$ cat config.mk
export PLATFORM = ihp-sg13g2
export DESIGN_NAME = demux_dispatcher
export DESIGN_NICKNAME = d
export VERILOG_FILES = /design/src/rtl/demux_pkg.sv /design/src/rtl/demux_4bit.sv /design/src/rtl/demux_dispatcher.sv
export SDC_FILE = /design/constraint.sdc
export NUM_CORES = 1
export LEC_CHECK = 0
export BUFFER_PORTS_ARGS = -buffer_cell sg13g2_buf_4
export CORE_ASPECT_RATIO = 1.1
export CORE_MARGIN = 24
export CORE_UTILIZATION = 30
export DETAILED_ROUTE_END_ITERATION = 10
export PLACE_DENSITY = 0.49
export SLEW_MARGIN = 10
export SYNTH_ARGS = -nofsm -noshare
export SYNTH_HDL_FRONTEND = slang
export SYNTH_HIERARCHICAL = 1
export SYNTH_SLANG_ARGS = --single-unit
$ cat constraint.sdc
create_clock -name clk -period 1.52 [get_ports clk]
set_input_delay 0.076 -clock clk [delete_from_list [all_inputs] [get_ports clk]]
set_output_delay 0.076 -clock clk [all_outputs]
set_load 0.01 [all_outputs]
$ cat src/rtl/demux_pkg.sv
// Shared types and helpers for the 4-bit 1:4 demux dispatcher.
// Channel indices wrap naturally because ch_idx_t is exactly CH_W bits wide.
package demux_pkg;

  localparam int NUM_CH = 4;
  localparam int CH_W   = 2;
  localparam int DATA_W = 4;

  typedef logic [CH_W-1:0] ch_idx_t;

  typedef enum logic {
    MODE_EXPLICIT = 1'b0,
    MODE_RR       = 1'b1
  } disp_mode_t;

  // First free channel scanning ptr, ptr+1, ... (mod NUM_CH); ptr itself when none is free.
  // Scanning from the far end lets the nearest free channel overwrite the result last.
  function automatic ch_idx_t rr_pick(input logic [NUM_CH-1:0] free, input ch_idx_t ptr);
    ch_idx_t idx;
    rr_pick = ptr;
    for (int k = NUM_CH - 1; k >= 0; k--) begin
      idx = ptr + ch_idx_t'(k);
      if (free[idx]) begin
        rr_pick = idx;
      end
    end
  endfunction

endpackage

$ cat src/rtl/demux_4bit.sv
// Combinational 4-bit 1:4 demultiplexer: data_in appears on the selected output,
// every other output is driven to zero.
module demux_4bit
  import demux_pkg::*;
(
  input  logic [CH_W-1:0]   sel,
  input  logic [DATA_W-1:0] data_in,
  output logic [DATA_W-1:0] y0,
  output logic [DATA_W-1:0] y1,
  output logic [DATA_W-1:0] y2,
  output logic [DATA_W-1:0] y3
);

  always_comb begin
    y0 = '0;
    y1 = '0;
    y2 = '0;
    y3 = '0;
    case (sel)
      2'd0:    y0 = data_in;
      2'd1:    y1 = data_in;
      2'd2:    y2 = data_in;
      default: y3 = data_in;
    endcase
  end

endmodule

$ cat src/rtl/demux_dispatcher.sv
// Routes a valid/ready 4-bit stream into four one-entry output slots, either by
// explicit destination or round-robin, and counts accepted beats.
//
// Handshake: a beat moves when valid && ready are both high at a rising edge.
// Ready never depends on the same port's valid; a slot being drained this cycle
// counts as free, so a channel can sustain one beat per cycle.
module demux_dispatcher
  import demux_pkg::*;
#(
  parameter bit RR_SKIP_FULL = 1'b1,
  parameter int CNT_W        = 16
) (
  input  logic                     clk,
  input  logic                     rst_n,
  input  logic                     en,
  input  logic                     mode,
  input  logic                     in_valid,
  output logic                     in_ready,
  input  logic [DATA_W-1:0]        in_data,
  input  logic [CH_W-1:0]          in_dest,
  output logic [NUM_CH-1:0]        out_valid,
  input  logic [NUM_CH-1:0]        out_ready,
  output logic [NUM_CH*DATA_W-1:0] out_data,
  output logic [CH_W-1:0]          sel_o,
  output logic [CNT_W-1:0]         accept_cnt
);

  logic [NUM_CH-1:0]              r_slot_valid;
  logic [NUM_CH-1:0][DATA_W-1:0]  r_slot_data;
  ch_idx_t                        r_rr_ptr;
  logic [CNT_W-1:0]               r_accept_cnt;

  disp_mode_t                     w_mode;
  logic [NUM_CH-1:0]              w_free;
  ch_idx_t                        w_target;
  logic                           w_ready;
  logic                           w_accept;
  logic [NUM_CH-1:0][DATA_W-1:0]  w_load;

  assign w_mode = disp_mode_t'(mode);
  assign w_free = ~r_slot_valid | out_ready;

  always_comb begin
    w_target = r_rr_ptr;
    if (w_mode == MODE_EXPLICIT) begin
      w_target = in_dest;
    end else if (RR_SKIP_FULL) begin
      w_target = rr_pick(w_free, r_rr_ptr);
    end
  end

  // rst_n gates ready directly so nothing is offered while reset is held.
  assign w_ready  = rst_n && en && w_free[w_target];
  assign w_accept = in_valid && w_ready;

  demux_4bit u_demux (
    .sel     (w_target),
    .data_in (in_data),
    .y0      (w_load[0]),
    .y1      (w_load[1]),
    .y2      (w_load[2]),
    .y3      (w_load[3])
  );

  // Reload wins over drain so a simultaneous drain/reload keeps the slot valid.
  always_ff @(posedge clk or negedge rst_n) begin
    if (!rst_n) begin
      r_slot_valid <= '0;
      r_slot_data  <= '0;
    end else begin
      for (int i = 0; i < NUM_CH; i++) begin
        if (w_accept && (w_target == ch_idx_t'(i))) begin
          r_slot_valid[i] <= 1'b1;
          r_slot_data[i]  <= w_load[i];
        end else if (r_slot_valid[i] && out_ready[i]) begin
          r_slot_valid[i] <= 1'b0;
          r_slot_data[i]  <= '0;
        end
      end
    end
  end

  always_ff @(posedge clk or negedge rst_n) begin
    if (!rst_n) begin
      r_rr_ptr     <= '0;
      r_accept_cnt <= '0;
    end else if (w_accept) begin
      r_accept_cnt <= r_accept_cnt + CNT_W'(1);
      if (w_mode == MODE_RR) begin
        r_rr_ptr <= w_target + ch_idx_t'(1);
      end
    end
  end

  assign in_ready   = w_ready;
  assign out_valid  = r_slot_valid;
  assign out_data   = r_slot_data;
  assign sel_o      = w_target;
  assign accept_cnt = r_accept_cnt;

endmodule
$ cat ihp-sg13g2_excerpts/config.mk
# Excerpt of ihp-sg13g2/config.mk
# The design's config.mk overrides what is set with ?=.
export DONT_USE_CELLS += \
sg13g2_lgcp_1 \
sg13g2_sighold \
sg13g2_slgcp_1 \
sg13g2_dfrbp_2
export MIN_ROUTING_LAYER    ?= Metal2
export MAX_ROUTING_LAYER    ?= Metal5
$ cat ihp-sg13g2_excerpts/tech.lef
# Excerpt of ihp-sg13g2/lef/sg13g2_tech.lef
LAYER Metal1
  TYPE ROUTING ;
  DIRECTION HORIZONTAL ;
  PITCH 0.42 ;
  WIDTH 0.16 ;
END Metal1
LAYER Metal2
  TYPE ROUTING ;
  DIRECTION VERTICAL ;
  PITCH 0.48 ;
  WIDTH 0.20 ;
END Metal2
LAYER Metal3
  TYPE ROUTING ;
  DIRECTION HORIZONTAL ;
  PITCH 0.42 ;
  WIDTH 0.20 ;
END Metal3
LAYER Metal4
  TYPE ROUTING ;
  DIRECTION VERTICAL ;
  PITCH 0.48 ;
  WIDTH 0.20 ;
END Metal4
LAYER Metal5
  TYPE ROUTING ;
  DIRECTION HORIZONTAL ;
  PITCH 0.42 ;
  WIDTH 0.20 ;
END Metal5
# Excerpt of ihp-sg13g2/lef/sg13g2_stdcell.lef
SITE CoreSite
  CLASS CORE ;
  SIZE 0.48 BY 3.78 ;
END CoreSite
$ cat ihp-sg13g2_excerpts/setRC.tcl
# Excerpt of ihp-sg13g2/setRC.tcl
# Resistance in kohm and capacitance in pF, per um of wire. Final timing uses extracted values instead.
set_layer_rc -layer Metal2 -resistance 2.53519E-03 -capacitance 1.69121E-04
set_layer_rc -layer Metal3 -resistance 1.54329E-03 -capacitance 1.82832E-04
set_layer_rc -layer Metal4 -resistance 6.31424E-04 -capacitance 1.66454E-04
set_layer_rc -layer Metal5 -resistance 6.84051E-04 -capacitance 8.57431E-05
set_wire_rc -signal -resistance 2.07259E-03 -capacitance 1.73072E-04
set_wire_rc -clock -resistance 2.48603E-03 -capacitance 1.44812E-04
$ cat ihp-sg13g2_excerpts/cells.lib
/* An excerpt, not the whole library; the values are those that the flow read. Cells: for some kinds
   of gate, the type with the most total area after synthesis (run 1). It also covers part of the
   worst setup path after synthesis (run 1). Some of that path's arcs have their delay table, with
   only the index points near the path's slews and loads. Where several tables fit an arc's edges,
   the slowest sets its delay; tables that set no delay on this path are left out. Everything else
   is left out. */
/* ihp-sg13g2/lib/sg13g2_stdcell_typ_1p20V_25C.lib */
library (sg13g2_stdcell_typ_1p20V_25C) {
  delay_model : table_lookup;
  capacitive_load_unit (1,pf);
  leakage_power_unit : "1pW";
  time_unit : "1ns";
  voltage_unit : "1V";
  input_threshold_pct_fall : 50;
  input_threshold_pct_rise : 50;
  nom_temperature : 25;
  nom_voltage : 1.2;
  output_threshold_pct_fall : 50;
  output_threshold_pct_rise : 50;
  slew_lower_threshold_pct_fall : 20;
  slew_lower_threshold_pct_rise : 20;
  slew_upper_threshold_pct_fall : 80;
  slew_upper_threshold_pct_rise : 80;
  operating_conditions (sg13g2_stdcell_typ_1p20V_25C) {
    process : 1;
    temperature : 25;
    voltage : 1.2;
  }
  lu_table_template (TIMING_DELAY_7x7ds1) {
    variable_1 : input_net_transition;
    variable_2 : total_output_net_capacitance;
  }
  cell (sg13g2_a22oi_1) {
    area : 10.8486;
    pin (Y) {
      direction : "output";
      function : "!((A1*A2)+(B1*B2))";
      timing () {
        related_pin : "B1";
        timing_sense : negative_unate;
        timing_type : combinational;
        when : "(A1 * !A2)";
        cell_fall (TIMING_DELAY_7x7ds1) {
          index_1 ("0.0966, 0.174, 0.3294");
          index_2 ("0.001, 0.0234, 0.039");
          values ( \
            "0.0650739, 0.169775, 0.234439", \
            "0.0807496, 0.201356, 0.269038", \
            "0.101953, 0.253105, 0.329126" \
          );
        }
      }
    }
    pin (A1) {
      direction : "input";
      capacitance : 0.00310361;
    }
    pin (A2) {
      direction : "input";
      capacitance : 0.00309569;
    }
    pin (B1) {
      direction : "input";
      capacitance : 0.00303787;
    }
    pin (B2) {
      direction : "input";
      capacitance : 0.00301539;
    }
  }
  cell (sg13g2_and2_1) {
    area : 9.072;
    cell_leakage_power : 137.61;
    pin (X) {
      direction : "output";
      function : "(A*B)";
    }
    pin (A) {
      direction : "input";
      capacitance : 0.00254256;
    }
    pin (B) {
      direction : "input";
      capacitance : 0.00253612;
    }
  }
  cell (sg13g2_buf_4) {
    area : 14.5152;
    pin (X) {
      direction : "output";
      function : "A";
      timing () {
        related_pin : "A";
        timing_sense : positive_unate;
        timing_type : combinational;
        cell_rise (TIMING_DELAY_7x7ds1) {
          index_1 ("0.0186, 0.0966, 0.174");
          index_2 ("0.001, 0.0936");
          values ( \
            "0.0708627, 0.146472", \
            "0.112562, 0.189354", \
            "0.142069, 0.221334" \
          );
        }
      }
    }
    pin (A) {
      direction : "input";
      capacitance : 0.00370215;
    }
  }
  cell (sg13g2_dfrbpq_1) {
    area : 48.9888;
    cell_leakage_power : 510.516;
    pin (Q) {
      direction : "output";
      function : "IQ";
    }
    pin (CLK) {
      direction : "input";
      capacitance : 0.00276968;
    }
    pin (D) {
      direction : "input";
      capacitance : 0.00141962;
    }
    pin (RESET_B) {
      direction : "input";
      capacitance : 0.00508666;
    }
    ff (IQ,IQN) {
      clear : "RESET_B'";
      clocked_on : "CLK";
      next_state : "D";
    }
  }
  cell (sg13g2_mux2_1) {
    area : 18.144;
    cell_leakage_power : 246.339;
    pin (X) {
      direction : "output";
      function : "(!S*A0)+(S*A1)";
    }
    pin (A0) {
      direction : "input";
      capacitance : 0.00278055;
    }
    pin (A1) {
      direction : "input";
      capacitance : 0.00288461;
    }
    pin (S) {
      direction : "input";
      capacitance : 0.00505031;
    }
  }
  cell (sg13g2_nor2b_2) {
    area : 12.7008;
    pin (Y) {
      direction : "output";
      function : "!(A+!B_N)";
      timing () {
        related_pin : "B_N";
        timing_sense : positive_unate;
        timing_type : combinational;
        cell_rise (TIMING_DELAY_7x7ds1) {
          index_1 ("0.0186, 0.0966");
          index_2 ("0.001, 0.0468, 0.078");
          values ( \
            "0.0785573, 0.213982, 0.30378", \
            "0.116584, 0.252127, 0.34221" \
          );
        }
      }
    }
    pin (A) {
      direction : "input";
      capacitance : 0.00567165;
    }
    pin (B_N) {
      direction : "input";
      capacitance : 0.00268047;
    }
  }
  cell (sg13g2_o21ai_1) {
    area : 9.072;
    pin (Y) {
      direction : "output";
      function : "!((A1+A2)*B1)";
      timing () {
        related_pin : "A2";
        timing_sense : negative_unate;
        timing_type : combinational;
        cell_rise (TIMING_DELAY_7x7ds1) {
          index_1 ("0.0186, 0.0966, 0.174");
          index_2 ("0.001, 0.0234, 0.039");
          values ( \
            "0.0584838, 0.216364, 0.323736", \
            "0.0878974, 0.251992, 0.359716", \
            "0.108542, 0.286795, 0.394957" \
          );
        }
      }
    }
    pin (A1) {
      direction : "input";
      capacitance : 0.00337155;
    }
    pin (A2) {
      direction : "input";
      capacitance : 0.0033406;
    }
    pin (B1) {
      direction : "input";
      capacitance : 0.00320963;
    }
  }
  cell (sg13g2_or2_1) {
    area : 9.072;
    pin (X) {
      direction : "output";
      function : "(A+B)";
      timing () {
        related_pin : "A";
        timing_sense : positive_unate;
        timing_type : combinational;
        cell_fall (TIMING_DELAY_7x7ds1) {
          index_1 ("0.0966, 0.174, 0.3294, 0.6408");
          index_2 ("0.001, 0.0234");
          values ( \
            "0.122088, 0.187558", \
            "0.142595, 0.209748", \
            "0.172335, 0.242905", \
            "0.213307, 0.291009" \
          );
        }
      }
    }
    pin (A) {
      direction : "input";
      capacitance : 0.00246875;
    }
    pin (B) {
      direction : "input";
      capacitance : 0.00229712;
    }
  }
  cell (sg13g2_xnor2_1) {
    area : 14.5152;
    cell_leakage_power : 194.767;
    pin (Y) {
      direction : "output";
      function : "!(A^B)";
      timing () {
        related_pin : "B";
        timing_sense : positive_unate;
        timing_type : combinational;
        when : "A";
        cell_fall (TIMING_DELAY_7x7ds1) {
          index_1 ("0.0186, 0.0966, 0.174");
          index_2 ("0.001, 0.0234");
          values ( \
            "0.0719399, 0.16319", \
            "0.103958, 0.197621", \
            "0.124748, 0.219568" \
          );
        }
      }
    }
    pin (A) {
      direction : "input";
      capacitance : 0.00562179;
    }
    pin (B) {
      direction : "input";
      capacitance : 0.00508831;
    }
  }
}
# [Word level (Yosys, flattened, before mapping)]
# Cells that the tools add are included.
[word_totals] reg_bits=38 latchBits=0 mem_bits_rw=0 rom_bits=0 wordCells=78 memories=0
[classes] addsub=5 multipliers=0 div=0 order_cmp=5 n_eq_ne=3 n_shift=0 mux=35 bitwise_logic=2 reduce_logical=18
[ops] operator="2-to-1 mux 4 bit" count=12
[ops] operator="adder 16 x 1 -> 16 bit, second input constant" count=1
[ops] operator="< comparator 2 x 3 -> 1 bit, second input constant" count=5
[ops] operator="2-to-1 mux 1 bit" count=13
[ops] operator="logical AND 1 bit" count=11
[ops] operator="binary-select mux 1 bit (select 2 bit)" count=5
[ops] operator="2-to-1 mux 2 bit" count=5
[ops] operator="nonzero test 2 bit" count=4
[ops] operator="adder 2 x 1 -> 2 bit, second input constant" count=2
[ops] operator="adder 2 bit, second input constant" count=2
[ops] operator="equality test 2 bit, second input constant" count=2
[ops] operator="inverter 4 bit" count=1
[ops] operator="OR 4 bit" count=1
[ops] operator="OR reduction 3 bit" count=1
[ops] operator="equality test 2 x 1 -> 1 bit, second input constant" count=1
[ops] operator="logical NOT 2 bit" count=1
[ops] operator="AND reduction 2 bit" count=1

# [Longest topological paths before layout]
# Gate-level depths: netlist (run 1).
[logic_depth] depth_word=15 ltp_mapped=10 mapped_depth_nobuf=10

# [Modules after synthesis]
# Netlist (run 1), hierarchy kept.
[modules_own_cells] mod="demux_dispatcher" n_inst=1 cells_each=189 area_per_inst_um2=3467.2
[modules_own_cells] mod="demux_4bit" n_inst=1 cells_each=20 area_per_inst_um2=190.5

# [Least setup slack after synthesis (run 1)]
# No wires, ideal clock.
[synth_path] kind="reg2reg" startpoint="register r_slot_valid[3] (netlist: out_valid[3])" endpoint="register r_accept_cnt[9] (netlist: accept_cnt[9])" arrival_ns=1.514 setup_slack_ns=-0.117 path_stages_with_launch=11 path_buffers=2 period_less_slack_ns=1.637 cell_sequence="dfrbpq_1 nor2b_2 a21oi_1 o21ai_1 a22oi_1 or2_1 o21ai_1 buf_2 buf_4 nand3_1 xnor2_1"
[synth_between] elab_chain_len=13 elab_cells_between_ends=19 classes_between="mux (15); bitwise (2); reduce/logical (2)"
[synth_lines] element="from (decl)" line_no="demux_dispatcher.sv:28" rtl="logic [NUM_CH-1:0] r_slot_valid;"
[synth_lines] element="from (signal assigned)" line_no="demux_dispatcher.sv:68" rtl="r_slot_valid <= '0;"
[synth_lines] element="from (signal, indexed assignment)" line_no="demux_dispatcher.sv:73" rtl="r_slot_valid[i] <= 1'b1;"
[synth_lines] element="from (signal, indexed assignment)" line_no="demux_dispatcher.sv:76" rtl="r_slot_valid[i] <= 1'b0;"
[synth_lines] element="inverter 4 bit (*)" line_no="demux_dispatcher.sv:41" rtl="assign w_free = ~r_slot_valid | out_ready;"
[synth_lines] element="OR 4 bit (*)" line_no="demux_dispatcher.sv:41"
[synth_lines] element="binary-select mux 1 bit (select 2 bit)" line_no="demux_pkg.sv:23" rtl="if (free[idx]) begin"
[synth_lines] element="2-to-1 mux 1 bit (implied by the code)" line_no="demux_pkg.sv:23"
[synth_lines] element="2-to-1 mux 2 bit (3 in a row)" line_no="demux_pkg.sv:23"
[synth_lines] element="2-to-1 mux 2 bit (*)" line_no="demux_pkg.sv:23"
[synth_lines] element="2-to-1 mux 2 bit (*)" line_no="demux_dispatcher.sv:45" rtl="if (w_mode == MODE_EXPLICIT) begin"
[synth_lines] element="via sel_o[1]" line_no="demux_dispatcher.sv:24" rtl="output logic [CH_W-1:0] sel_o,"
[synth_lines] element="binary-select mux 1 bit (select 2 bit) (*)" line_no="demux_dispatcher.sv:53" rtl="assign w_ready = rst_n && en && w_free[w_target];"
[synth_lines] element="2-to-1 mux 1 bit (implied by the code) (*)" line_no="demux_dispatcher.sv:53"
[synth_lines] element="logical AND 1 bit (*)" line_no="demux_dispatcher.sv:53"
[synth_lines] element="logical AND 1 bit (*)" line_no="demux_dispatcher.sv:54" rtl="assign w_accept = in_valid && w_ready;"
[synth_lines] element="to (signal assigned)" line_no="demux_dispatcher.sv:88" rtl="r_accept_cnt <= r_accept_cnt + CNT_W'(1);"
[synth_lines] element="to (decl)" line_no="demux_dispatcher.sv:31" rtl="logic [CNT_W-1:0] r_accept_cnt;"
# The timed path passes the listed nets; every way through them passes the cells marked *. The select of a mux whose other input is x is not followed.
# A chain may end at the register's enable or synchronous reset.

# [Worst setup path after layout (run 1)]
[layout_path] startpoint="register r_slot_valid[3] (netlist: out_valid[3])" endpoint="register r_accept_cnt[10] (netlist: accept_cnt[10])"
[layout_between] elab_chain_len=13 elab_cells_between_ends=19 classes_between="mux (15); bitwise (2); reduce/logical (2)"
[layout_lines] element="inverter 4 bit (*)" line_no="demux_dispatcher.sv:41"
[layout_lines] element="OR 4 bit (*)" line_no="demux_dispatcher.sv:41"
[layout_lines] element="binary-select mux 1 bit (select 2 bit)" line_no="demux_pkg.sv:23"
[layout_lines] element="2-to-1 mux 1 bit (implied by the code)" line_no="demux_pkg.sv:23"
[layout_lines] element="2-to-1 mux 2 bit (4 in a row)" line_no="demux_pkg.sv:23"
[layout_lines] element="2-to-1 mux 2 bit" line_no="demux_dispatcher.sv:45"
[layout_lines] element="binary-select mux 1 bit (select 2 bit) (*)" line_no="demux_dispatcher.sv:53"
[layout_lines] element="2-to-1 mux 1 bit (implied by the code) (*)" line_no="demux_dispatcher.sv:53"
[layout_lines] element="logical AND 1 bit (*)" line_no="demux_dispatcher.sv:53"
[layout_lines] element="logical AND 1 bit (*)" line_no="demux_dispatcher.sv:54"
# Every way passes the cells marked *; elsewhere a longest branch is shown, timed or not. The select of a mux whose other input is x is not followed.

# [The excerpt's cells in the synthesized netlist (run 1)]
[synth_cells_by_type] cell="dfrbpq_1" count=38 total_area_um2=1861.6
[synth_cells_by_type] cell="and2_1" count=32 total_area_um2=290.3
[synth_cells_by_type] cell="mux2_1" count=14 total_area_um2=254.0
[synth_cells_by_type] cell="xnor2_1" count=16 total_area_um2=232.2
[synth_cells_by_type] cell="o21ai_1" count=11 total_area_um2=99.8
[synth_cells_by_type] cell="nor2b_2" count=3 total_area_um2=38.1
[synth_cells_by_type] cell="a22oi_1" count=3 total_area_um2=32.5
[synth_cells_by_type] cell="buf_4" count=2 total_area_um2=29.0
[synth_cells_by_type] cell="or2_1" count=2 total_area_um2=18.1
[synth_cells_by_type] cell="types not in the excerpt (20)" count=88 total_area_um2=802.0
[synth_cells_by_type] cell="all cells" count=209 total_area_um2=3657.7

# [Worst setup path after synthesis (run 1), arc by arc]
# No wires, ideal clock.
[synth_path_start] kind="reg2reg" launch_clock_arrival_ns=0.0000
[synth_path_arcs] cell="dfrbpq_1" arc="CLK -> Q" edges="rise -> rise" input_transition_ns=0.0000 fanout=4 load_pF=0.0188 arc_delay_ns=0.1991 out_arrival_ns=0.1991
[synth_path_arcs] cell="nor2b_2" arc="B_N -> Y" edges="rise -> rise" input_transition_ns=0.0855 fanout=8 load_pF=0.0245 arc_delay_ns=0.1808 out_arrival_ns=0.3799
[synth_path_arcs] cell="a21oi_1" arc="A2 -> Y" edges="rise -> fall" input_transition_ns=0.1183 fanout=1 load_pF=0.0032 arc_delay_ns=0.0881 out_arrival_ns=0.4680
[synth_path_arcs] cell="o21ai_1" arc="A2 -> Y" edges="fall -> rise" input_transition_ns=0.0501 fanout=2 load_pF=0.0061 arc_delay_ns=0.1068 out_arrival_ns=0.5748
[synth_path_arcs] cell="a22oi_1" arc="B1 -> Y" edges="rise -> fall" input_transition_ns=0.0999 fanout=8 load_pF=0.0364 arc_delay_ns=0.2251 out_arrival_ns=0.7999
[synth_path_arcs] cell="or2_1" arc="A -> X" edges="fall -> fall" input_transition_ns=0.2291 fanout=1 load_pF=0.0032 arc_delay_ns=0.1597 out_arrival_ns=0.9596
[synth_path_arcs] cell="o21ai_1" arc="A2 -> Y" edges="fall -> rise" input_transition_ns=0.0328 fanout=2 load_pF=0.0058 arc_delay_ns=0.0978 out_arrival_ns=1.0574
[synth_path_arcs] cell="buf_2" arc="A -> X" edges="rise -> rise" input_transition_ns=0.0973 fanout=10 load_pF=0.0317 arc_delay_ns=0.1414 out_arrival_ns=1.1988
[synth_path_arcs] cell="buf_4" arc="A -> X" edges="rise -> rise" input_transition_ns=0.0762 fanout=10 load_pF=0.0318 arc_delay_ns=0.1270 out_arrival_ns=1.3258
[synth_path_arcs] cell="nand3_1" arc="B -> Y" edges="rise -> fall" input_transition_ns=0.0502 fanout=1 load_pF=0.0051 arc_delay_ns=0.0890 out_arrival_ns=1.4149
[synth_path_arcs] cell="xnor2_1" arc="B -> Y" edges="fall -> fall" input_transition_ns=0.0797 fanout=1 load_pF=0.0014 arc_delay_ns=0.0988 out_arrival_ns=1.5137
[synth_path_end] arrival_ns=1.5137 t_required_ns=1.3964 setup_slack_ns=-0.1173

==> impl_metrics.yaml, run 1 <==
outcome:
  status: "finished with violations"
  failed_checks: "setup timing"
layout:
  final_util_pct: 45.8
  antenna_cells: 0
  drive_above_1_share_pct: 30.5
  area_growth_pct: 44.4
  nets: 351
sta:
  post-route-period-util_pct: 107
  drv_fanout: 0
  rsz0062_at_grt: "yes"
  fin_crit_ns: 1.62
  finalMaxSlewViolations: 0
  relSlewSlack_pct: 90.1
  max_freq_ghz: 0.617
  fin_hold_ws_ns: 0.0278
  hold_viol: 0
  worst_pin_slew_ns: 0.249
  skew_ns: 0.00462
  finalSetupTns_ns: -1.61
  setup_ws_ns: -0.101
  setup_viol: 29
critical_path:
  crit_fanout: 6
  r2r_slack_ns: -0.10
  crit_slowest_cell: "dfrbpq_2"
  start_kind: "register"
  cp.arrival_ns: 1.74
  crit_family: "compound AO/OA/AOI/OAI gates"
  crit_type: "reg2reg"
  crit_buf_inv: 3
  end_kind: "register"
  path_common_cell: "o21ai_1"
  slowest_delay_ns: 0.19
  required_ns: 1.64
  crit_chain: "nor2b_2 -> buf_2 -> a21oi_2 -> o21ai_1 -> a22oi_1 -> or2_1 -> o21ai_1 -> buf_8 -> buf_1 -> nand4_1 -> xnor2_1"
power:
  power_leakage_uw: 0.422
  p_clk_share_pct: 16.3
  power.switching_uw: 716
  p_per_area_nw_per_um2: 589
  p_comb_share_pct: 28.8
  p_int_uw: 2400
  p_seq_share_pct: 54.9
  switching_share_pct: 23.0
  design_power_total_uw: 3110
  peakVddDrop_uv: 5160
cts:
  clock_path_buffers: 2
  cts_tree: "built"
  clk_latency_ns: 0.24
  htree_levels: 3
  clk_pin_slew_ns: 0.04
  numCtsBuffers: 9
  clock_sinks: 38
  cts_root_buf: "buf_4"
placement:
  dp_hpwl_um: 6520
  gp_congestion: 0.515
  io_buffer_count: 53
floorplan:
  die_y_um: 164
  die_w_um: 153
  core_area_um2: 11500
  initial_core_util_pct: 31.7
  fp-row-count: 29
  dieArea_um2: 25100
  pin_count: 54
  taps: 0
logic_synthesis:
  synth_cell_types: 29
  ys_seq_area_share_pct: 50.9
  yosys_warnings: 4
  synth_area_um2: 3660
  synth_cells: 209
  synth_nets: 224
  avgSynthCellArea_um2: 17.5
  synth-seq-cells: 38
route:
  wire_per_inst_um: 24.5
  route.detailed.drc: 0
  avgViaCountPerCell: 5.44
  wl_um: 8350
  vias: 1855
  drtAntennaViolNets: 0
  firstDrtPassIters: 4
  drt-initial-drc-count: 91
global_route:
  grt_pass1_vias: 1960
  metal2_usage_pct: 11.6
  antenna_found_initial: 0
  grt_usage_pct: 4.72
  grt.busiest_layer: "Metal2"
  grt_pass1_wl_um: 12800
  grt_overflow: 0
  metal4_usage_pct: 0.202
  grt_max_degree: 9
  grt_use_metal3_pct: 7.61
job:
  cap_violations: 0
worst_hold_path:
  worstHoldPathType: "in2reg"
[metal layers]
| layer | part of all wire (%) | wire (um) |
|---|---|---|
| Metal2 | 49 | 4110 |
| Metal3 | 48 | 3970 |
| Metal4 | 3.2 | 264 |
| Metal5 | 0.024 | 2 |
[layout by cell type (no fill, tap or decap), drive strengths merged]
| cell type | Yosys | final |
|---|---|---|
| a221oi | 4 | 4 |
| nand2 | 27 | 27 |
| inv | 6 | 8 |
| xnor2 | 16 | 16 |
| nor2b | 7 | 7 |
| a22oi | 3 | 3 |
| nand4 | 8 | 8 |
| nor2 | 7 | 7 |
| mux2 | 14 | 14 |
| and2 | 32 | 32 |
| nand3 | 9 | 9 |
| o21ai | 11 | 11 |
| dfrbpq | 38 | 38 |
| and3 | 1 | 1 |
| nand2b | 4 | 4 |
| a21oi | 6 | 6 |
| or4 | 2 | 2 |
| nand3b | 1 | 1 |
| xor2 | 1 | 1 |
| or2 | 2 | 2 |
| and4 | 2 | 2 |
| nor3 | 3 | 3 |
| buf | 5 | 135 |
[per-stage QoR]
stage               setup slack (ns)  std cells  area (um^2)
floorplan                    -0.0941        209         3690
global placement              -0.137        310         4870
detailed placement            -0.135        310         4870
CTS                           -0.106        338         5210
global route                  -0.227        341         5280
finish                        -0.101        341         5280
[cell usage after synthesis]
| library cell | n | area share, % |
|---|---|---|
| buf_2 | 1 | 0.25 |
| nor2b_2 | 3 | 1.0 |
| nand3_1 | 9 | 2.2 |
| a221oi_1 | 4 | 1.6 |
| nand3b_1 | 1 | 0.35 |
| dfrbpq_1 | 38 | 51 |
| a21oi_1 | 5 | 1.2 |
| mux2_1 | 14 | 6.9 |
| and3_1 | 1 | 0.35 |
| nor2_1 | 6 | 1.2 |
| nand2b_1 | 2 | 0.50 |
| buf_1 | 2 | 0.40 |
| xnor2_1 | 16 | 6.3 |
| and4_1 | 2 | 0.79 |
| nor2b_1 | 4 | 0.99 |
| or2_1 | 2 | 0.50 |
| nand4_1 | 8 | 2.4 |
| o21ai_1 | 11 | 2.7 |
| and2_1 | 32 | 7.9 |
| a22oi_1 | 3 | 0.89 |
| nand2_1 | 27 | 5.4 |
| nand2b_2 | 2 | 0.79 |
| nor2_2 | 1 | 0.30 |
| buf_4 | 2 | 0.79 |
| or4_1 | 2 | 0.79 |
| a21oi_2 | 1 | 0.40 |
| inv_1 | 6 | 0.89 |
| xor2_1 | 1 | 0.40 |
| nor3_1 | 3 | 0.74 |
[power by group through the flow]
stage	Combinational (uW)	Clock [uW]	Sequential, uW
6_report	895	508	1710
5_1_grt	979	569	1730
4_1_cts	897	526	1710
3_5_place_dp	840	0	1730
3_3_place_gp	844	0	1720
2_1_floorplan	343	0	1770
[area by class of cell]
class | instances | area (um^2)
fill | 725 | 6240
sequential | 38 | 1870
multi-input combinational | 160 | 1770
timing repair buffer | 121 | 1440
clock buffer | 14 | 167
inverter | 6 | 32.7
clock inverter | 2 | 10.9
[what timing repair did]
action	4_1_cts	5_1_grt
setup buffers	13	3
setup endpoints to repair	38	38
pin swaps	8	7
hold buffers	0	0
gates resized for setup	11	12
[flip-flops by register name (all words and copies together), names as in the netlist]
register,cells
r_rr_ptr,2
accept_cnt,16
out_data,16
out_valid,4
[path summary, 6_finish.rpt]
kind                                     start  depth (start not counted)        endpoint
max in group asynchronous                rst_n                          3     out_data[5]
worst min register to register  accept_cnt[14]                          1  accept_cnt[14]
worst min-delay path                      mode                          3     r_rr_ptr[0]
min in group asynchronous                rst_n                          1  accept_cnt[11]
worst max register to register    out_valid[3]                         11  accept_cnt[10]
worst max-delay path              out_valid[3]                         11  accept_cnt[10]
[kinds of logic after synthesis]
family | synth area share [%]
flops | 50.9
compound gates | 6.84
simple gates | 26.2
buf+inv | 2.33
mux | 6.94
xor+xnor | 6.75
[worst reg2reg max path: cells and delay by family, from the launching register on]
kind	cells	stage delay (ns)
buffers and inverters	3	0.33
flip-flops	1	0.19
AO/OA/AOI/OAI	4	0.50
XOR/XNOR	1	0.12
AND/OR/NAND/NOR	3	0.36
No activity file was read; power rests on OpenSTA's default activity.
==> run 2: changes to the inputs <==
--- a/config.mk
+++ b/config.mk
@@ -6,11 +6,13 @@
 export NUM_CORES = 1
 export LEC_CHECK = 0
 export BUFFER_PORTS_ARGS = -buffer_cell sg13g2_buf_4
+export CELL_PAD_IN_SITES_DETAIL_PLACEMENT = 0
+export CELL_PAD_IN_SITES_GLOBAL_PLACEMENT = 1
 export CORE_ASPECT_RATIO = 1.1
 export CORE_MARGIN = 24
 export CORE_UTILIZATION = 30
 export DETAILED_ROUTE_END_ITERATION = 10
-export PLACE_DENSITY = 0.49
+export PLACE_DENSITY = 0.59
 export SLEW_MARGIN = 10
 export SYNTH_ARGS = -nofsm -noshare
 export SYNTH_HDL_FRONTEND = slang
==> run 2 against run 1 <==
Compared with the run above:
- the run still ends with setup timing unresolved
- first-iteration DRC count is 2.2% higher
- largest power group unchanged
- clock power hardly changed
- flip-flop and latch count stayed put
- register-to-register slack worse by 0.03 ns
- combinational power is 4.6% higher
==> impl_metrics.yaml, run 2 (synthesis gave the netlist of run 1 again) <==
outcome:
  status: "finished with violations"
  failed_checks: "setup timing"
sta:
  hold_viol: 0
  finalMaxSlewViolations: 0
  setup_viol: 34
  post-route-period-util_pct: 108
  setup_ws_ns: -0.127
  skew_ns: 0.0100
  drv_fanout: 0
  fin_crit_ns: 1.65
  max_freq_ghz: 0.607
  worst_pin_slew_ns: 0.262
  fin_hold_ws_ns: 0.0963
  rsz0062_at_grt: "yes"
  relSlewSlack_pct: 89.6
floorplan:
  pin_count: 54
  taps: 0
  initial_core_util_pct: 31.7
  die_y_um: 164
  fp-row-count: 29
  dieArea_um2: 25100
  core_area_um2: 11500
  die_w_um: 153
power:
  power_leakage_uw: 0.419
  design_power_total_uw: 3160
  p_per_area_nw_per_um2: 593
  peakVddDrop_uv: 9360
placement:
  place_inst: 307
  preCtsSetupSlack_ns: -0.0896
  dp_hpwl_um: 6780
  gp_congestion: 0.538
  io_buffer_count: 53
layout:
  fin_cells: 341
  final_common_cell: "buf_4"
  drive_above_1_share_pct: 32.8
  area_growth_pct: 45.7
  seq_area_um2: 1870
  nets: 351
  layout_common_cells: "62 x buf_4, 55 x buf_1, 35 x dfrbpq_1"
  multi_input_area_um2: 1800
  antenna_cells: 0
  fill_cells: 718
route:
  drt-initial-drc-count: 93
  wire_per_inst_um: 25.5
  route.detailed.drc: 0
  firstDrtPassIters: 4
  drtAntennaViolNets: 0
  wl_um: 8700
  vias: 1902
  avgViaCountPerCell: 5.58
cts:
  numCtsBuffers: 9
  hold_buffers: 0
  cts_root_buf: "buf_4"
  clock_sinks: 38
  htree_levels: 3
  clock_path_buffers: 2
  clk_latency_ns: 0.23
  clk_pin_slew_ns: 0.05
  cts_tree: "built"
global_route:
  antenna_found_initial: 0
  grt_pass1_vias: 1998
  grt_pass1_wl_um: 13300
  grt_overflow: 0
  grt_max_degree: 9
  grt_usage_pct: 4.88
critical_path:
  crit_type: "reg2reg"
  cp.arrival_ns: 1.76
  crit_fanout: 8
  required_ns: 1.63
  end_kind: "register"
  start_kind: "register"
job:
  cap_violations: 0
worst_hold_path:
  worstHoldPathType: "in2reg"
-- run 2: what timing repair did --
item / 4_1_cts / 5_1_grt
setup buffers: 5 / 15
gates resized for setup: 7 / 28
pin swaps: 7 / 19
setup endpoints to repair: 32 / 39
-- run 2: power by group --
part	switching (uW)	internal, uW	total [uW]
clock	246	258	505
sequential	93.2	1630	1720
combinational	394	542	936
-- run 2: final cells by class --
cell class / instances / share of cell area, %
sequential: 38 / 35.0
timing repair buffer: 121 / 27.3
clock inverter: 2 / 0.204
clock buffer: 14 / 3.13
multi-input combinational: 160 / 33.7
inverter: 6 / 0.613
-- run 2: critical path: stages (launching register included) --
cell and delay [ns]:
dfrbpq_2 0.20, nand2b_2 0.09, buf_1 0.09, a22oi_1 0.09, nor2_1 0.10, buf_1 0.11, o21ai_1 0.12, nand4_1 0.16
o21ai_1 0.07, buf_2 0.12, buf_2 0.09, buf_8 0.08, nand4_1 0.11, xnor2_1 0.11
-- run 2: metrics by stage --
step           area [um^2]  util, %  setup TNS [ns]
5_1_grt               5330     46.3           -6.70
6_report              5330     46.3           -2.33
4_1_cts               5070     44.0           -1.02
3_3_place_gp          4830     41.9           -1.38
3_5_place_dp          4830     41.9           -1.27
2_1_floorplan         3690        -          -0.780
-- run 2: path summary, 6_finish.rpt --
| kind | slack (ns) | start | endpoint | cells after the start |
|---|---|---|---|---|
| max | -0.13 | out_valid[2] | accept_cnt[14] | 13 |
| min | 0.1 | in_data[0] | out_data[12] | 4 |
| max reg2reg | -0.13 | out_valid[2] | accept_cnt[14] | 13 |
| min reg2reg | 0.29 | accept_cnt[15] | accept_cnt[15] | 1 |
| max in group asynchronous | 0.69 | rst_n | out_data[10] | 4 |
| min in group asynchronous | 0.28 | rst_n | accept_cnt[15] | 2 |
-- run 2: metal layers --
layer   GRT usage (%)  vias up  wire length [um]
Metal4              0        0               140
Metal1              -     1005                 -
Metal5              0        -                 0
Metal2           11.6      866              4360
Metal3           8.27       31              4200
==> run 3: changes to the inputs <==
--- a/config.mk
+++ b/config.mk
@@ -12,7 +12,7 @@
 export CORE_MARGIN = 24
 export CORE_UTILIZATION = 30
 export DETAILED_ROUTE_END_ITERATION = 10
-export PLACE_DENSITY = 0.59
+export PLACE_DENSITY = 0.57
 export SLEW_MARGIN = 10
 export SYNTH_ARGS = -nofsm -noshare
 export SYNTH_HDL_FRONTEND = slang
==> constraint.sdc (replaced) <==
create_clock -name clk -period 1.9 [get_ports clk]
set_input_delay 0.095 -clock clk [delete_from_list [all_inputs] [get_ports clk]]
set_output_delay 0.095 -clock clk [all_outputs]
set_load 0.01 [all_outputs]
==> run 3 against run 2 <==
Compared with the run above:
- the run now ends clean
- clock power shrank 28%
- combinational power shrank 39%
- register-to-register slack gained 0.27 ns
- critical path type unchanged
- largest power group unchanged
- highest routed layer unchanged
- total power shrank 26%
- clock skew shrank 0.0019 ns
==> impl_metrics.yaml, run 3 (synthesis gave the netlist of run 1 again) <==
route:
  drtAntennaViolNets: 0
  route.detailed.drc: 0
  vias: 1692
  firstDrtPassIters: 4
  avgViaCountPerCell: 5.68
  drt-initial-drc-count: 98
  wire_per_inst_um: 26.7
  wl_um: 7970
global_route:
  grt_pass1_wl_um: 12300
  grt_usage_pct: 4.53
  grt_overflow: 0
  antenna_found_initial: 0
  grt_pass1_vias: 1809
  grt_max_degree: 9
cts:
  clk_latency_ns: 0.23
  hold_buffers: 0
  numCtsBuffers: 9
  htree_levels: 3
  cts_tree: "built"
  cts_root_buf: "buf_4"
  clock_sinks: 38
  clock_path_buffers: 2
  clk_pin_slew_ns: 0.05
floorplan:
  die_w_um: 153
  initial_core_util_pct: 31.7
  die_y_um: 164
  core_area_um2: 11500
  taps: 0
  fp-row-count: 29
  pin_count: 54
  dieArea_um2: 25100
critical_path:
  cp.arrival_ns: 1.87
  start_kind: "register"
  required_ns: 2.01
  crit_type: "reg2reg"
  slowest_delay_ns: 0.23
  crit_slowest_cell: "dfrbpq_1"
  critPathLaunch: "out_valid[2]"
  crit_chain: "nand2b_2 -> buf_1 -> a221oi_1 -> o21ai_1 -> a221oi_1 -> nand4_1 -> o21ai_1 -> buf_2 -> buf_2 -> nand4_1 -> xnor2_1"
  crit_fanout: 8
  end_kind: "register"
  crit-reg2reg-launch: "out_valid[2]"
power:
  p_per_area_nw_per_um2: 490
  peakVddDrop_uv: 6190
  power.switching_uw: 527
  p_clk_share_pct: 15.7
  p_int_uw: 1800
  p_comb_share_pct: 24.4
  design_power_total_uw: 2320
  p_seq_share_pct: 59.9
  switching_share_pct: 22.6
  power_leakage_uw: 0.449
sta:
  max_freq_ghz: 0.568
  finalMaxSlewViolations: 0
  relSlewSlack_pct: 90.4
  setup_viol: 0
  drv_fanout: 0
  skew_ns: 0.00814
  post-route-period-util_pct: 92.6
  fin_crit_ns: 1.76
  fin_hold_ws_ns: 0.108
  worst_pin_slew_ns: 0.242
  hold_viol: 0
layout:
  drive_above_1_share_pct: 24.2
  layout_common_cells: "62 x buf_4, 38 x dfrbpq_1, 32 x and2_1"
  final_common_cell: "buf_4"
  antenna_cells: 0
  area_growth_pct: 29.6
  nets: 313
worst_hold_path:
  min_from: "in_data[1]"
  worstHoldPathType: "in2reg"
placement:
  gp_congestion: 0.519
  io_buffer_count: 53
  dp_hpwl_um: 6390
outcome:
  status: "complete, no violations"
job:
  cap_violations: 0
run 3: changes by cell type in the layout (fill, tap and decap cells not counted), sizes merged:
| cell | delta |
|---|---|
| buf | -43 |
run 3: area by class of cell:
type | instances | area [um^2]
inverters | 6 | 32.7
repair buffers | 83 | 991
clock inverters | 2 | 10.9
fillers | 729 | 6780
clock buffers | 9 | 131
flip-flops and latches | 38 | 1860
multi-input cells | 160 | 1710
run 3: repair_timing:
action	4_1_cts	5_1_grt
setup buffers	0	13
resized for setup	0	2
endpoints found under the setup margin	0	14
run 3: worst paths after layout:
kind,end,slack (ns),depth (start not counted)
min reg2reg,accept_cnt[15],0.29,1
min,out_data[13],0.11,4
max in group asynchronous,out_data[11],0.86,5
max reg2reg,accept_cnt[14],0.14,11
min in group asynchronous,accept_cnt[7],0.27,2
max,accept_cnt[14],0.14,11
run 3: power by group through the flow:
stage	logic (uW)	clock network [uW]	registers [uW]
4_1_cts	571	376	1390
6_report	568	365	1390
2_1_floorplan	269	0	1410
3_3_place_gp	571	0	1410
3_5_place_dp	568	0	1410
5_1_grt	634	413	1410
run 3: critical path, delay by kind of cell, from the launching register on:
family                 cells  cell delay, ns
AO/OA/AOI/OAI              4            0.53
XOR/XNOR                   1            0.11
buffers and inverters      3            0.37
flip-flops                 1            0.23
AND/OR/NAND/NOR            3            0.39
run 3: through the flow:
| stage | cells | TNS, ns | util [%] | instance area (um^2) | worst slack [ns] |
|---|---|---|---|---|---|
| after floorplan | 209 | 0 | - | 3660 | 0.263 |
| after global placement | 274 | 0 | 39.0 | 4500 | 0.152 |
| after detailed placement | 274 | 0 | 39.0 | 4500 | 0.0957 |
| after CTS | 285 | 0 | 40.3 | 4640 | 0.0731 |
| after global routing | 298 | -0.0478 | 41.1 | 4740 | -0.0370 |
| final | 298 | 0 | 41.1 | 4740 | 0.141 |
run 3: metal layers:
metal	part of all wire, %	GRT usage (%)	wire (um)
Metal4	2.6	0	208
Metal5	0	0	0
Metal3	49	7.61	3900
Metal2	48	10.9	3860
